===== src/rtl/serial_pattern_tx_if.sv =====
// Handshake and serial-output bundle for serial_pattern_tx.
// The master offers words; the slave shifts them out.
interface serial_pattern_tx_if #(
  parameter int WIDTH = 8
);
  logic             in_valid;
  logic             in_ready;
  logic [WIDTH-1:0] in_data;
  logic [4:0]       in_len;
  logic             tx_bit;
  logic             tx_en;
  logic             done;

  modport master (
    output in_valid, in_data, in_len,
    input  in_ready, tx_bit, tx_en, done
  );

  modport slave (
    input  in_valid, in_data, in_len,
    output in_ready, tx_bit, tx_en, done
  );
endinterface


===== src/rtl/serial_pattern_tx.sv =====
// MSB-first serial word transmitter with a fixed idle-zero gap.
// Feeds single-bit stimulus streams into sequence detectors.
module serial_pattern_tx #(
  parameter int WIDTH = 8,
  parameter int GAP   = 1
) (
  input  logic sys_clk,
  input  logic sys_rst,
  serial_pattern_tx_if.slave bus
);

  typedef enum logic [1:0] {
    S_IDLE,
    S_SHIFT,
    S_GAP
  } state_t;

  localparam logic [4:0] WLEN = 5'(WIDTH);
  localparam logic [3:0] GAP_LD =
    (GAP > 0) ? 4'(GAP - 1) : 4'd0;
  localparam bit HAS_GAP = (GAP > 0);

  state_t           state;
  logic [WIDTH-1:0] shreg;
  logic [3:0]       bit_cnt;
  logic [3:0]       gap_cnt;
  logic [4:0]       eff_len;
  logic [4:0]       shamt;

  always_comb begin
    eff_len = bus.in_len;
    if (bus.in_len == 5'd0 || bus.in_len > WLEN)
      eff_len = WLEN;
    shamt = WLEN - eff_len;
  end

  always_ff @(posedge sys_clk) begin
    if (sys_rst) begin
      state   <= S_IDLE;
      shreg   <= '0;
      bit_cnt <= '0;
      gap_cnt <= '0;
    end else begin
      unique case (state)
        S_IDLE: begin
          if (bus.in_valid) begin
            // left-align so the first bit sent sits at the MSB
            shreg   <= bus.in_data << shamt;
            bit_cnt <= 4'(eff_len - 5'd1);
            state   <= S_SHIFT;
          end
        end
        S_SHIFT: begin
          shreg   <= shreg << 1;
          bit_cnt <= bit_cnt - 4'd1;
          if (bit_cnt == 4'd0) begin
            if (HAS_GAP) begin
              state   <= S_GAP;
              gap_cnt <= GAP_LD;
            end else begin
              state <= S_IDLE;
            end
          end
        end
        S_GAP: begin
          gap_cnt <= gap_cnt - 4'd1;
          if (gap_cnt == 4'd0)
            state <= S_IDLE;
        end
        default: state <= S_IDLE;
      endcase
    end
  end

  assign bus.in_ready = (state == S_IDLE) && !sys_rst;
  assign bus.tx_en    = (state == S_SHIFT);
  assign bus.tx_bit   = bus.tx_en & shreg[WIDTH-1];
  assign bus.done     = bus.tx_en && (bit_cnt == 4'd0);

endmodule


===== src/flat_wrapper.sv =====
// flat-port wrapper written by rule: the top's interface ports become plain ports
module serial_pattern_tx_flat 
#(
  parameter int WIDTH = 8,
  parameter int GAP   = 1
)
  (sys_clk, sys_rst, bus_in_valid, bus_in_data, bus_in_len, bus_in_ready, bus_tx_bit, bus_tx_en, bus_done);
  serial_pattern_tx_if #(.WIDTH(WIDTH)) bus_i ();
  input  logic sys_clk;
  input  logic sys_rst;
  input wire logic [$bits(bus_i.in_valid)-1:0] bus_in_valid;
  input wire logic [$bits(bus_i.in_data)-1:0] bus_in_data;
  input wire logic [$bits(bus_i.in_len)-1:0] bus_in_len;
  output wire logic [$bits(bus_i.in_ready)-1:0] bus_in_ready;
  output wire logic [$bits(bus_i.tx_bit)-1:0] bus_tx_bit;
  output wire logic [$bits(bus_i.tx_en)-1:0] bus_tx_en;
  output wire logic [$bits(bus_i.done)-1:0] bus_done;
  assign bus_i.in_valid = bus_in_valid;
  assign bus_i.in_data = bus_in_data;
  assign bus_i.in_len = bus_in_len;
  assign bus_in_ready = bus_i.in_ready;
  assign bus_tx_bit = bus_i.tx_bit;
  assign bus_tx_en = bus_i.tx_en;
  assign bus_done = bus_i.done;
  serial_pattern_tx #(.WIDTH(WIDTH), .GAP(GAP)) u_core (.sys_clk(sys_clk), .sys_rst(sys_rst), .bus(bus_i));
endmodule

===== config.mk =====
export PLATFORM = asap7
export DESIGN_NAME = serial_pattern_tx_flat
export DESIGN_NICKNAME = d
export VERILOG_FILES = /design/src/rtl/serial_pattern_tx_if.sv /design/src/rtl/serial_pattern_tx.sv /design/src/flat_wrapper.sv
export SDC_FILE = /design/constraint.sdc
export NUM_CORES = 1
export LEC_CHECK = 0
export BUFFER_PORTS_ARGS = -buffer_cell BUFx2_ASAP7_75t_R
export CAP_MARGIN = 20
export CORE_MARGIN = 1.2
export CORE_UTILIZATION = 45
export CORNER = TC
export DETAILED_ROUTE_END_ITERATION = 10
export PLACE_DENSITY = 0.69
export SYNTH_ARGS = -nofsm -noshare
export SYNTH_HDL_FRONTEND = slang
export SYNTH_SLANG_ARGS = --single-unit

===== constraint.sdc =====
# times in ps, capacitances in fF
create_clock -name sys_clk -period 220 [get_ports sys_clk]
set_input_delay 22 -clock sys_clk [delete_from_list [all_inputs] [get_ports sys_clk]]
set_output_delay 22 -clock sys_clk [all_outputs]
set_load 2 [all_outputs]

* Yosys cells after proc, flatten, opt, wreduce, memory -nomap -nowiden
Index checks and enable logic that the tools add are counted.
** Storage, ports and cells
- Logic and storage cells :: 40
- Bits of input ports :: 16
- Register bits after elaboration :: 18
- Output and inout port bits :: 4
** Cells by class
- Reductions and logical operators :: 13
- Shift operators :: 1
- Mux-type cells :: 11
- Add/sub/neg operators :: 4
- Magnitude comparators :: 1
- Bitwise logic cells :: 1
- Equal/unequal tests :: 5
** Operators by type and width (count)
- 4-bit one-hot mux with 2 select lines :: 2
- 8-bit one-hot mux with 2 select lines :: 1
- 4-bit by 1-bit subtractor with 4-bit output, second input constant :: 3
- 4-bit logical NOT :: 2
- 4-bit 2-to-1 mux :: 2
- 8-bit 2-to-1 mux :: 1
- 8-bit by 5-bit << shifter with 8-bit output :: 1
- 2-bit 2-to-1 mux :: 3
- 2-bit one-hot mux with 3 select lines :: 1
- 5-bit by 4-bit > comparator with 1-bit output, second input constant :: 1
- 5-bit logical NOT :: 1
- 5-bit 2-to-1 mux :: 1
- 4-bit by 5-bit subtractor with 5-bit output, first input constant :: 1
- 2-bit != test, second input constant :: 2
- 2-bit AND reduction :: 2
- 2-bit nonzero test :: 2
- 3-bit AND reduction :: 1
- 2-bit by 1-bit equality test with 1-bit output, second input constant :: 1
- 2-bit equality test, second input constant :: 1
- 1-bit logical AND :: 2
- 2-bit logical NOT :: 1
- 2-bit by 1-bit != test with 1-bit output, second input constant :: 1
- 1-bit bitwise AND :: 1
- 1-bit logical NOT :: 1
- 1-bit logical OR :: 1

* Depth between registers and ports, before layout
Gate-level depths: netlist of run 1.
- Word-level depth :: 7
- Gate-level depth with buffers :: 7
- Mapped depth without buffers :: 7

* Worst setup path after synthesis of run 1
Ideal clock, no wire load.
- Kind :: register -> register
- Start :: register u_core.bit_cnt[0]
- End :: register u_core.gap_cnt[2]
- Setup time :: 21.5 ps
- Buffers on the path :: 0
- Stages on the path, launching flop included :: 8
- Required time :: 198.5 ps
- Clock period less this slack :: 236.1 ps
- Path slack :: -16.1 ps
- Data arrival time :: 214.6 ps
- Path through :: DFFHQNx1 -> AND2x2 -> AND4x1 -> NAND2x1 -> INVx3 -> OR2x2 -> AO21x1 -> AOI21x1
** Between the ends
- Word-level cells in the longest chain between the ends :: 3
** RTL lines
- start, declared :: line serial_pattern_tx.sv:25 : logic [3:0] bit_cnt;
- start signal, assigned :: line serial_pattern_tx.sv:49 : bit_cnt <= 4'(eff_len - 5'd1);
- start signal, assigned :: line serial_pattern_tx.sv:55 : bit_cnt <= bit_cnt - 4'd1;
- 4-bit logical NOT :: line serial_pattern_tx.sv:56 : if (bit_cnt == 4'd0) begin
- 2-bit != test (no line)
- 2-bit AND reduction (no line)
- end signal, assigned :: line serial_pattern_tx.sv:66 : gap_cnt <= gap_cnt - 4'd1;
- end, declared :: line serial_pattern_tx.sv:26 : logic [3:0] gap_cnt;
No other way between the ends.
A chain may end at the register's enable or synchronous reset.

* Final worst setup path of run 1
- Start :: register u_core.bit_cnt[1]
- End :: output port bus_done
** Between the ends
- Word-level cells in the longest chain between the ends :: 2
** RTL lines
- 4-bit logical NOT :: line serial_pattern_tx.sv:78 : assign bus.done = bus.tx_en && (bit_cnt == 4'd0);
- 1-bit logical AND :: line serial_pattern_tx.sv:78
- end, declared :: line flat_wrapper.sv:17 : output wire logic [$bits(bus_i.done)-1:0] bus_done;
No other way between the ends.

==> metrics, run 1 <==
status finished, violations left; violated checks negative setup slack; Worst Path Buf+Inv 2; register bit total from synthesis 18; IR drop worst, VDD 2.62 mV; Non-Filler Instances 255; Top Ports 20; Worst EP required 198 ps; Hold Crit Class in2reg; Clock Skews 4.25 ps; final setup violation count 17; die area 82.6 sq um; final hold violations 0; power per standard cell area 12600 mW/mm^2; reg2reg setup slack -13 ps; reg-to-reg endpoint u_core.gap_cnt[2]; crit-path max cell delay 59 ps; placed cells 239; WL/cell 1.60 um; Netlist Area Pre-Place 20.2 sq um; TritonRoute pass-1 iters 2; Slew Viols, Final 0; hold depth 3; # diodes 0; Via density 6.49; worst r2r src u_core.state[1]; Synth Area per Inst 0.127 sq um; clock buffer depth 2; yosys warns 1; Hold Path Origin sys_rst; die width 9.09 um; FMAX 4.27 GHz; CTS Buf Count 3; DRT iter0 DRCs 45; routed via count 1654; critical path data arrival time 212 ps; Max transition margin 81.6%; pin count of the biggest net entering global routing 12; CTS tree built; Std-Cell Rows 24; DPL Wire Length 330 um; CP max-delay cell DFFHQNx1; Total Routed Length 407 um; hold path endpoint u_core.gap_cnt[1]; Tot GR Track Use 6.48%; Seq/Total Area, Yosys 26.0%; FILL cells 234; Sum Neg Setup Slack -114 ps; Congestion Overflow GR 0; DIE HEIGHT 9.09 um; RSZ-0062 raised after global routing true; setup slack after layout -14.0 ps; Worst-Skew Late Latency 46 ps; nets 224; Antenna Nets Post-Route 0; CORE AREA 43.0 sq um; Clock Sink Count 18; Synth Instances 159; share of cells above drive strength 1 49.3%; CTS root buf BUFx2; global-route wire length before repair 670 um; CP endpoint kind primary output; Reg2Reg Depth 7; DRC errors left 0; leakage power 23.0 nW; Worst Setup Start Kind register; PortBufs 19; Yosys cell types 35; max-cap violations 0; clock slew at reported path FFs 33 ps; initial core utilization 46.8%; Max H-tree Level 1; cell area after layout 26.1 sq um; Worst path top cell family by delay simple AND/OR/NAND/NOR gates; Worst Tran Pin Value 58.8 ps; kind of critical path reg2out; vias in the first global route 1517; Final min period 234 ps; placed cell areas 24.2 sq um; Critical Path Fanout Max 2; final worst path period share 106%; syn nets 175; worst path cell trace AND2x2 -> AND4x1 -> NAND2x1 -> INVx3 -> BUFx6f; routability cong. 0.492; synthesis-to-layout area growth 29.7%
==> placed cells by master, fill, tap and decap left out, types with 2 or more instances in the layout <==
cell type / instances
BUFx3: 27
BUFx2: 18
DFFHQNx1: 18
AND3x1: 14
AO21x1: 13
OA21x2: 12
NAND2x1: 11
AOI21x1: 10
BUFx6f: 10
OAI21x1: 9
INVx1: 8
OA211x2: 8
AND2x2: 5
NOR2x1: 5
OR3x1: 5
AOI211x1: 5
NAND2x2: 3
OR2x2: 3
INVx3: 2
XOR2x2: 2
OA31x2: 2
OA22x2: 2
AO221x1: 2
==> tightest hold or removal path, cell delays in order <==
cell     delay [ps]
BUFx2            14
BUFx3            25
AOI21x1          12
==> layout make-up <==
class | instances | area, sq um | share of cell area, %
Multi-Input combinational cell | 122 | 13.7 | 52.3
Sequential cell | 18 | 5.25 | 20.1
Clock buffer | 4 | 0.335 | 1.28
Tap cell | 48 | 1.40 | 5.36
Inverter | 11 | 0.554 | 2.12
Timing Repair Buffer | 52 | 4.91 | 18.8
==> through the flow <==
stage	util (%)	total power [W]	hold slack, ps	setup WS (ps)
after global placement	56.3	0.000257	65.0	-1.40
final	60.7	0.000329	12.4	-14.0
after global routing	60.7	0.000339	11.3	-21.3
after detailed placement	56.3	0.000258	66.5	-5.07
after floorplan	-	0.000225	38.4	-15.1
after CTS	60.2	0.000326	11.5	-15.8
==> Yosys cell counts <==
library cell	number	share of area, %
OA31x2	2	2.2
AND2x4	1	0.72
BUFx6f	2	1.4
NAND2x2	2	1.4
OR2x2	3	1.3
AND3x1	14	6.1
AO221x1	2	1.4
BUFx3	1	0.43
AOI211x1	5	4.3
XOR2x2	2	1.6
AO21x1	13	5.6
OAI21x1	9	5.2
INVx3	1	0.36
OA22x2	2	1.4
OAI22x1	1	0.72
AO221x2	1	0.80
XNOR2x2	1	0.80
BUFx2	5	1.8
NAND3x2	1	1.4
AND4x1	1	0.51
XNOR2x1	1	0.87
AOI21x1	10	5.8
OA211x2	8	4.6
AND2x2	5	2.2
NAND2x1	12	5.2
DFFHQNx1	18	26
INVx1	8	1.7
OA21x2	12	6.1
NOR2x2	1	0.72
INVx2	2	0.58
NOR2x1	5	2.2
OR3x2	1	0.51
OR3x1	5	2.2
AO32x1	1	0.58
AOI221x1	1	1.0
==> cell families (layout without fill, tap and decap cells) <==
kind of cell | count (synthesis) | count (layout) | share of synthesized area [%]
AO/OA/AOI/OAI | 67 | 67 | 39.9
AND/OR/NAND/NOR | 51 | 51 | 24.5
buffers and inverters | 19 | 67 | 6.37
flip-flops | 18 | 18 | 26.0
XOR/XNOR | 4 | 4 | 3.26
==> state kept, by name, indices dropped and copies added, names as in the netlist <==
| name | flops |
|---|---|
| u_core.state | 2 |
| u_core.gap_cnt | 4 |
| u_core.bit_cnt | 4 |
| u_core.shreg | 8 |
==> layer usage <==
layer  vias up  track usage, %  wire length [um]  part of all wire (%)
M7           -               0                 0                     0
M6           0               0                 0                     0
M5           0            1.55                 8                   2.0
M4          12            2.16                30                   7.4
M3          77            12.8               200                    49
M2         897            14.7               167                    41
M1         668               -                 -                     -
==> worst max path at each step <==
stage	startpoint	end	slack, ps	cells past startpoint
floorplan	u_core.bit_cnt[0]	u_core.gap_cnt[2]	-15	7
global placement	bus_in_len[3]	u_core.shreg[7]	-1	7
detailed placement	bus_in_len[3]	u_core.shreg[7]	-5	7
CTS	u_core.bit_cnt[1]	bus_done	-16	5
global route	u_core.bit_cnt[1]	bus_done	-21	5
finish	u_core.bit_cnt[1]	bus_done	-14	5
==> power breakdown <==
group           total, W  leakage [nW]  switching [W]  internal [W]
logic           0.000152          18.6      0.0000701     0.0000820
clock network  0.0000538         0.341      0.0000314     0.0000224
registers       0.000123          4.05     0.00000875      0.000114
total           0.000329          23.0       0.000110      0.000218
==> timing repair <==
action                                  CTS  global route
endpoints found under the setup margin    5            20
gates resized for setup                   8             2
setup buffers                            11             1
pin swaps                                 6             9
hold buffers                              0             0
Power figures use the tool's default switching activity.
==> run 2, diff against run 1 <==
- CELL_PAD_IN_SITES_DETAIL_PLACEMENT: unset -> 1
- CELL_PAD_IN_SITES_GLOBAL_PLACEMENT: unset -> 1
- CORE_UTILIZATION: 45 -> 41
- MAX_ROUTING_LAYER: unset -> M5
- PLACE_DENSITY: 0.69 -> unset
- PLACE_DENSITY_LB_ADDON: unset -> 0.1
- SKIP_CTS_REPAIR_TIMING: unset -> 1
==> run 2 against run 1 <==
  * The flow still finishes with violations (negative setup slack)
  * First-iteration DRC count shrank 29%
  * Fmax down 2.6%
  * Clock skew decreased by 0.55 ps
  * Combinational power barely moved
  * Cell count increased by 2.0%
  * Sequential share of layout area down 0.11 points
  * Setup slack lost 6.1 ps
  * Register-to-register slack got worse by 6 ps
  * Total power grew 0.14%
  * Critical path type unchanged
  * Largest cell class unchanged
  * Highest routed layer unchanged
==> metrics, run 2 (same netlist as run 1, synthesis figures left out) <==
PortBufs 19; die width 9.41 um; leakage power 23.1 nW; violated checks negative setup slack; hold depth 3; Largest register FFs 8; final hold violations 0; Antenna Nets Post-Route 0; status finished, violations left; CTS root buf BUFx2; biggest regs u_core.shreg (8), u_core.bit_cnt (4), u_core.gap_cnt (4); power per standard cell area 12500 mW/mm^2; clock buffer depth 2; Util after Layout 55.9%; multi-input logic area 13.7 sq um; Max H-tree Level 1; Sum Neg Setup Slack -74.5 ps; worst path cell trace AND2x2 -> AND4x1 -> NAND2x1 -> INVx3 -> BUFx6f; synthesis-to-layout area growth 30.4%; Storage cell area 5.25 sq um; setup slack after layout -20.2 ps; CTS tree built; global-route wire length before repair 723 um; CORE AREA 47.0 sq um; Clock Sink Count 18; DPL Wire Length 370 um; Congestion Overflow GR 0; placed cell areas 24.7 sq um; most common cell after layout, fill and taps aside BUFx3; M4 GRT Util 1.20%; M3 Use GR 13.9%; nets 227; final setup violation count 5; pin count of the biggest net entering global routing 12; DRT iter0 DRCs 32; clock slew at reported path FFs 34 ps; initial core utilization 42.9%; Reg2Reg Depth 8; FMAX 4.16 GHz; CTS Buf Count 3; WL/cell 1.81 um; Critical Path Fanout Max 3; CP max-delay cell DFFHQNx1; Reg with most FFs u_core.shreg; Top Ports 20; Via density 6.44; Final min period 240 ps; GR M2 Demand/Resource 13.5%; CP endpoint kind primary output; cell area after layout 26.3 sq um; worst r2r src u_core.bit_cnt[0]; global route hottest layer M3; RSZ-0062 raised after global routing true; TritonRoute pass-1 iters 2; hold path endpoint u_core.gap_cnt[1]; final worst path period share 109%; Std-Cell Rows 25; IR drop worst, VDD 2.14 mV; Worst EP required 198 ps; DIE HEIGHT 9.41 um; share of cells above drive strength 1 49.5%; DRC errors left 0; kind of critical path reg2out; Total Routed Length 470 um; Worst Setup Start Kind register; crit-path max cell delay 59 ps; reg-to-reg endpoint u_core.gap_cnt[2]; Hold Crit Class in2reg; FILL cells 352; Worst Tran Pin Value 61.6 ps; Clock Skews 3.70 ps; Tot GR Track Use 8.27%; commonest cells after routing, fill and taps aside BUFx3 (30), BUFx2 (19), DFFHQNx1 (18); Slew Viols, Final 0; reg2reg setup slack -19 ps; max-cap violations 0; # diodes 0; routed via count 1675; Max transition margin 80.8%; Worst-Skew Late Latency 47 ps; routability cong. 0.601; critical path data arrival time 218 ps; Hold Path Origin sys_rst; die area 88.5 sq um; vias in the first global route 1627
-- run 2: changes by cell type in the layout (fill, tap and decap cells not counted) --
cell | before | now
BUFx3 | 27 | 30
BUFx6f | 10 | 8
OA21x2 | 12 | 13
NAND2x2 | 3 | 2
BUFx2 | 18 | 19
NAND2x1 | 11 | 12
-- run 2: layout make-up --
cell class | count | area share [%]
tap | 50 | 5.55
inverter | 11 | 2.11
sequential | 18 | 20.0
multi-input combinational | 123 | 52.2
timing repair buffer | 54 | 18.9
clock buffer | 4 | 1.28
-- run 2: worst max path at each step --
stage / cells past startpoint / from / to / slack, ps
3_3_place_gp: 7 / bus_in_len[3] / u_core.shreg[5] / 1
4_1_cts: 5 / u_core.state[0] / bus_done / -26
3_5_place_dp: 7 / bus_in_len[3] / u_core.shreg[5] / -0.8
2_1_floorplan: 7 / u_core.bit_cnt[0] / u_core.gap_cnt[2] / -15
6_report: 5 / u_core.bit_cnt[1] / bus_done / -20
5_1_grt: 5 / u_core.bit_cnt[1] / bus_done / -28
-- run 2: layer usage --
metal	wire [um]	up-vias
M7	0	-
M6	0	0
M5	12	0
M4	12	13
M3	250	47
M2	195	939
M1	-	676
-- run 2: power by group --
part	internal [W]	leakage [nW]	switching, W	total [W]
sequential	0.000114	4.05	0.00000825	0.000122
combinational	0.0000797	18.7	0.0000721	0.000152
clock	0.0000224	0.341	0.0000327	0.0000551
-- run 2: stage by stage --
| stage | total power [W] | instances | hold WS [ps] | worst slack (ps) |
|---|---|---|---|---|
| floorplan | 0.000225 | 159 | 38.4 | -15.1 |
| global placement | 0.000259 | 245 | 65.0 | 1.08 |
| detailed placement | 0.000261 | 245 | 66.8 | -0.803 |
| CTS | 0.000312 | 249 | 11.4 | -25.7 |
| global route | 0.000340 | 260 | 11.2 | -27.6 |
| finish | 0.000329 | 260 | 12.7 | -20.2 |
-- run 2: worst max-delay path: cells and delay by family, from the launching register on --
family / cells / cell delay, ps
AND/OR/NAND/NOR: 3 / 83
buffers and inverters: 2 / 28
flip-flops: 1 / 59
